==> config.mk <==
export PLATFORM = ihp-sg13g2
export DESIGN_NAME = inst_cfg_sequencer
export DESIGN_NICKNAME = d
export VERILOG_FILES = /design/src/rtl/inst_cfg_sequencer.sv
export SDC_FILE = /design/constraint.sdc
export NUM_CORES = 1
export LEC_CHECK = 0
export ABC_AREA = 1
export BUFFER_PORTS_ARGS = -buffer_cell sg13g2_buf_2
export CORE_MARGIN = 20
export CORE_UTILIZATION = 40
export CTS_CLUSTER_DIAMETER = 150
export DETAILED_ROUTE_END_ITERATION = 10
export PLACE_DENSITY = 0.64
export SLEW_MARGIN = 5
export SYNTH_ARGS = -nofsm -noshare
export SYNTH_HDL_FRONTEND = slang
export SYNTH_SLANG_ARGS = --single-unit
==> constraint.sdc <==
create_clock -name clk -period 2.48 [get_ports clk]
set_input_delay 0.248 -clock clk [delete_from_list [all_inputs] [get_ports clk]]
set_output_delay 0.248 -clock clk [all_outputs]
set_load 0.05 [all_outputs]
==> src/rtl/inst_cfg_sequencer.sv <==
// Shares one parameter-configuration write port among NUM_INST instance slots.
// Round-robin picks a slot, then two handshaked writes (A, then B) and a done pulse.
module inst_cfg_sequencer #(
  parameter int NUM_INST = 4,
  parameter int DATA_W   = 16,
  parameter int IDX_W    = 2
) (
  input  logic                       clk,
  input  logic                       rst,
  input  logic [NUM_INST-1:0]        req,
  input  logic [NUM_INST*DATA_W-1:0] req_a,
  input  logic [NUM_INST*DATA_W-1:0] req_b,
  output logic [NUM_INST-1:0]        done,
  output logic                       busy,
  output logic                       cfg_valid,
  input  logic                       cfg_ready,
  output logic [IDX_W-1:0]           cfg_inst,
  output logic                       cfg_sel,
  output logic [DATA_W-1:0]          cfg_data,
  output logic                       cfg_last
);

  typedef enum logic [1:0] {IDLE, SEND_A, SEND_B, ST_DONE} state_t;

  state_t                state_q, state_d;
  logic [IDX_W-1:0]      idx_q, idx_d;
  logic [IDX_W-1:0]      last_grant_q, last_grant_d;
  logic [DATA_W-1:0]     a_q, a_d, b_q, b_d;
  logic [NUM_INST-1:0]   done_q, done_d;
  logic                  busy_q, busy_d;
  logic                  cfg_valid_q, cfg_valid_d;
  logic [IDX_W-1:0]      cfg_inst_q, cfg_inst_d;
  logic                  cfg_sel_q, cfg_sel_d;
  logic [DATA_W-1:0]     cfg_data_q, cfg_data_d;
  logic                  cfg_last_q, cfg_last_d;

  logic                  grant_vld;
  logic [IDX_W-1:0]      grant_idx;
  logic [IDX_W-1:0]      cand;
  logic                  hs;

  // First set request strictly after last_grant, wrapping around.
  always_comb begin
    grant_vld = 1'b0;
    grant_idx = '0;
    cand      = '0;
    for (int k = 1; k <= NUM_INST; k++) begin
      cand = IDX_W'((int'(last_grant_q) + k) % NUM_INST);
      if (!grant_vld && req[cand]) begin
        grant_vld = 1'b1;
        grant_idx = cand;
      end
    end
  end

  assign hs = cfg_valid_q && cfg_ready;

  always_comb begin
    state_d      = state_q;
    idx_d        = idx_q;
    a_d          = a_q;
    b_d          = b_q;
    last_grant_d = last_grant_q;
    case (state_q)
      IDLE: begin
        if (grant_vld) begin
          state_d = SEND_A;
          idx_d   = grant_idx;
          a_d     = req_a[int'(grant_idx)*DATA_W +: DATA_W];
          b_d     = req_b[int'(grant_idx)*DATA_W +: DATA_W];
        end
      end
      SEND_A:  if (hs) state_d = SEND_B;
      SEND_B:  if (hs) state_d = ST_DONE;
      ST_DONE: begin
        state_d      = IDLE;
        last_grant_d = idx_q;
      end
      default: state_d = IDLE;
    endcase
  end

  // Outputs are decoded from the next state so every port comes straight off a flop.
  always_comb begin
    busy_d      = (state_d != IDLE);
    cfg_valid_d = (state_d == SEND_A) || (state_d == SEND_B);
    cfg_sel_d   = (state_d == SEND_B);
    cfg_last_d  = (state_d == SEND_B);
    cfg_inst_d  = (state_d == IDLE) ? '0 : idx_d;
    cfg_data_d  = '0;
    if (state_d == SEND_A) cfg_data_d = a_d;
    if (state_d == SEND_B) cfg_data_d = b_d;
    done_d = '0;
    if (state_d == ST_DONE) done_d[idx_d] = 1'b1;
  end

  always_ff @(posedge clk) begin
    if (rst) begin
      state_q      <= IDLE;
      idx_q        <= '0;
      last_grant_q <= IDX_W'(NUM_INST - 1);
      a_q          <= '0;
      b_q          <= '0;
      done_q       <= '0;
      busy_q       <= 1'b0;
      cfg_valid_q  <= 1'b0;
      cfg_inst_q   <= '0;
      cfg_sel_q    <= 1'b0;
      cfg_data_q   <= '0;
      cfg_last_q   <= 1'b0;
    end else begin
      state_q      <= state_d;
      idx_q        <= idx_d;
      last_grant_q <= last_grant_d;
      a_q          <= a_d;
      b_q          <= b_d;
      done_q       <= done_d;
      busy_q       <= busy_d;
      cfg_valid_q  <= cfg_valid_d;
      cfg_inst_q   <= cfg_inst_d;
      cfg_sel_q    <= cfg_sel_d;
      cfg_data_q   <= cfg_data_d;
      cfg_last_q   <= cfg_last_d;
    end
  end

  assign done      = done_q;
  assign busy      = busy_q;
  assign cfg_valid = cfg_valid_q;
  assign cfg_inst  = cfg_inst_q;
  assign cfg_sel   = cfg_sel_q;
  assign cfg_data  = cfg_data_q;
  assign cfg_last  = cfg_last_q;

endmodule

==> results.cfg <==
[worst_setup_path]
critPathArrivalTime_ns = 2.24
critPathCaptureType = flip-flop
worst_ep_required_time_ns = 2.65
critPathKind = flip-flop to flip-flop
endpoint = cfg_data[12]$_SDFF_PP0_
rr_endpoint = cfg_data[12]$_SDFF_PP0_
crit_fanout = 7
reg2reg_setup_slack_ns = 0.41
crit_start = last_grant_q[0]$_SDFFE_PP1P_
r2r_start = last_grant_q[0]$_SDFFE_PP1P_
rr_worst_depth = 14
critPathLaunchType = flip-flop

[clock_tree]
clk-insertion-delay-late_ns = 0.29
post-cts-setup-buffers = 0
cts_tree = built
postCtsHoldBufs = 0
clkTransAtPathRegs_ns = 0.03
post_cts_resize_count = 0
cts-htree-levels = 4
clk_path_buf_depth = 2
cts_sinks = 63
root_buffer = buf_8
cts_buffers = 17

[detailed_routing]
dr_total_vias = 4521
wl_metal2_mm = 9.73
finalWirelength_mm = 21.3
drc = 0
ant_nets = 0
firstDrtPassIters = 4
dr_wl_metal3_mm = 11.3
post_drt_via_cell_ratio = 5.26
wl_per_cell_um = 24.8
wl_metal4_um = 249
first_iter_violations = 216

[synthesis]
yosys_warnings = 1
netlist_area_um2 = 8510
synth_cells = 609
ys_seq_area_share_pct = 36.2
ys_types = 30
syn_avg_cell_area_um2 = 14.0
ys_ff_latch = 63
synth_flop_cell = dfrbpq_1

[global_routing]
grt_antenna_before_repair = 0
grt_pass1_wl_mm = 32.0
grt_pass1_vias = 4986
grt_max_degree = 17
grt_usage_pct = 8.30
grt.overflow.total = 0

[timing]
worstMarginPinSlew_ns = 0.255
post-route-min-period_ns = 2.07
fmax_mhz = 483
skew_ns = 0.00357
finalHoldViolations = 0
fin_setup_tns_ns = 0
setup_viol = 0
relSlewSlack_pct = 89.8
period_share_pct = 83.4
rsz0062_at_grt = false
drv_fanout = 1
drv_slew = 0

[pwr]
power_mw = 3.65
vdd_ir_drop_max_v = 0.00391
p_per_area_nw_per_um2 = 339
p_leak_nw = 653

[hold_path]
hold_depth = 2
worstHoldPathType = input port to flip-flop

[floorplanning]
die_area_um2 = 34600
nWellTaps = 0
rows = 37
fp.dieH_um = 186
core_um2 = 20300
start_util_pct = 41.9
die_w_um = 186
io_pins = 161

[run_status]
status = finished with violations
violations = max-fanout violations

[cells_and_area]
areaGrowthSynthToFinish_pct = 26.6
drive_gt1_share_pct = 32.1
nNetsFinal = 995
diodes = 0

[placement]
place_congestion = 0.630
portBuffers = 160
post-dp-hpwl_mm = 18.1

[run]
maxCapViolations = 0
worst min-delay path by stage:
stage                                   end                 from  slack (ns)
2_1_floorplan  last_grant_q[0]$_SDFFE_PP1P_  idx_q[0]$_SDFF_PP0_        0.30
3_3_place_gp   last_grant_q[1]$_SDFFE_PP1P_  idx_q[1]$_SDFF_PP0_        0.35
3_5_place_dp   last_grant_q[1]$_SDFFE_PP1P_  idx_q[1]$_SDFF_PP0_        0.36
4_1_cts                 idx_q[0]$_SDFF_PP0_                  rst        0.11
5_1_grt                 idx_q[0]$_SDFF_PP0_                  rst        0.11
6_report                idx_q[0]$_SDFF_PP0_                  rst        0.12
cells in the mapped netlist (all sizes together), types with 2 or more instances:
| cell type | instances | area [µm²] |
|---|---|---|
| nor2 | 26 | 225 |
| inv | 88 | 503 |
| nor3 | 4 | 58.1 |
| o21ai | 7 | 63.5 |
| nand3 | 183 | 1660 |
| a21oi | 2 | 18.1 |
| nand2 | 61 | 555 |
| buf | 43 | 791 |
| a22oi | 2 | 21.7 |
| and3 | 27 | 343 |
| dfrbpq | 63 | 3090 |
| and2 | 5 | 45.4 |
| nand2b | 92 | 1070 |
where the power goes:
part | internal (mW) | switching [mW] | total, mW
Clock | 0.964 | 0.356 | 1.32
Combinational | 0.302 | 0.455 | 0.758
Sequential | 1.55 | 0.0252 | 1.57
Total | 2.81 | 0.837 | 3.65
worst max-delay path, stage by stage (launching register included):
cell      delay (ns)
dfrbpq_1        0.31
buf_1           0.19
xnor2_1         0.15
nor2_2          0.08
nor2_2          0.09
nand2_2         0.07
nand3_1         0.10
buf_1           0.15
buf_1           0.15
buf_1           0.16
nand3_1         0.11
nand3_1         0.07
nand3_1         0.15
nand3_1         0.08
nand2_1         0.08
final cells by class:
class	count	area, µm²
timing repair buffer	213	1850
multi-input combinational	414	4130
clock inverter	1	5.44
tie	63	457
clock buffer	17	749
inverter	88	503
fill	1253	9560
sequential	63	3090
stage by stage:
stage	util [%]	setup WS [ns]	hold WS [ns]	instances	area, µm²
floorplan	-	1.12	0.296	671	8960
global placement	49.3	0.539	0.348	841	10000
detailed placement	49.3	0.455	0.360	841	10000
CTS	53.0	0.452	0.108	859	10800
global route	53.0	0.238	0.110	859	10800
finish	53.0	0.411	0.119	859	10800
state kept, by name, indices dropped and copies added, names as in the netlist:
register and flops:
idx_q 2, a_q 16, cfg_data 16, state_q 2, done 4, b_q 16, cfg_valid 1, cfg_inst 2
cfg_last 1, busy 1, last_grant_q 2
placed cells by master, fill, tap and decap left out:
cell type,count
nand3_1,183
buf_2,164
inv_1,84
dfrbpq_1,63
tiehi,63
nand2b_1,48
buf_1,48
nand2b_2,44
nand2_2,31
nand2_1,30
and3_1,27
nor2_1,16
buf_16,16
nor2_2,10
o21ai_1,7
and2_1,5
nor3_2,3
inv_2,3
a21oi_1,2
a22oi_1,2
inv_8,1
xnor2_1,1
xor2_1,1
nand4_1,1
nor2b_1,1
inv_4,1
nor3_1,1
a21o_2,1
buf_8,1
buf_4,1
logic make-up after synthesis:
| logic type | count (synthesis) | share of synthesized area [%] |
|---|---|---|
| flip-flops | 63 | 36.2 |
| AND/OR/NAND/NOR | 400 | 46.8 |
| other | 1 | 0.0852 |
| XOR/XNOR | 2 | 0.341 |
| buffers and inverters | 131 | 15.2 |
| AO/OA/AOI/OAI | 12 | 1.38 |
metal layers:
metal | up-vias | GRT usage (%) | part of all wire (%)
Metal5 | - | 0 | 0.18
Metal4 | 4 | 0 | 1.2
Metal3 | 61 | 15.8 | 53
Metal2 | 2015 | 17.5 | 46
Metal1 | 2441 | - | -
(Power assumes the default switching activity.)
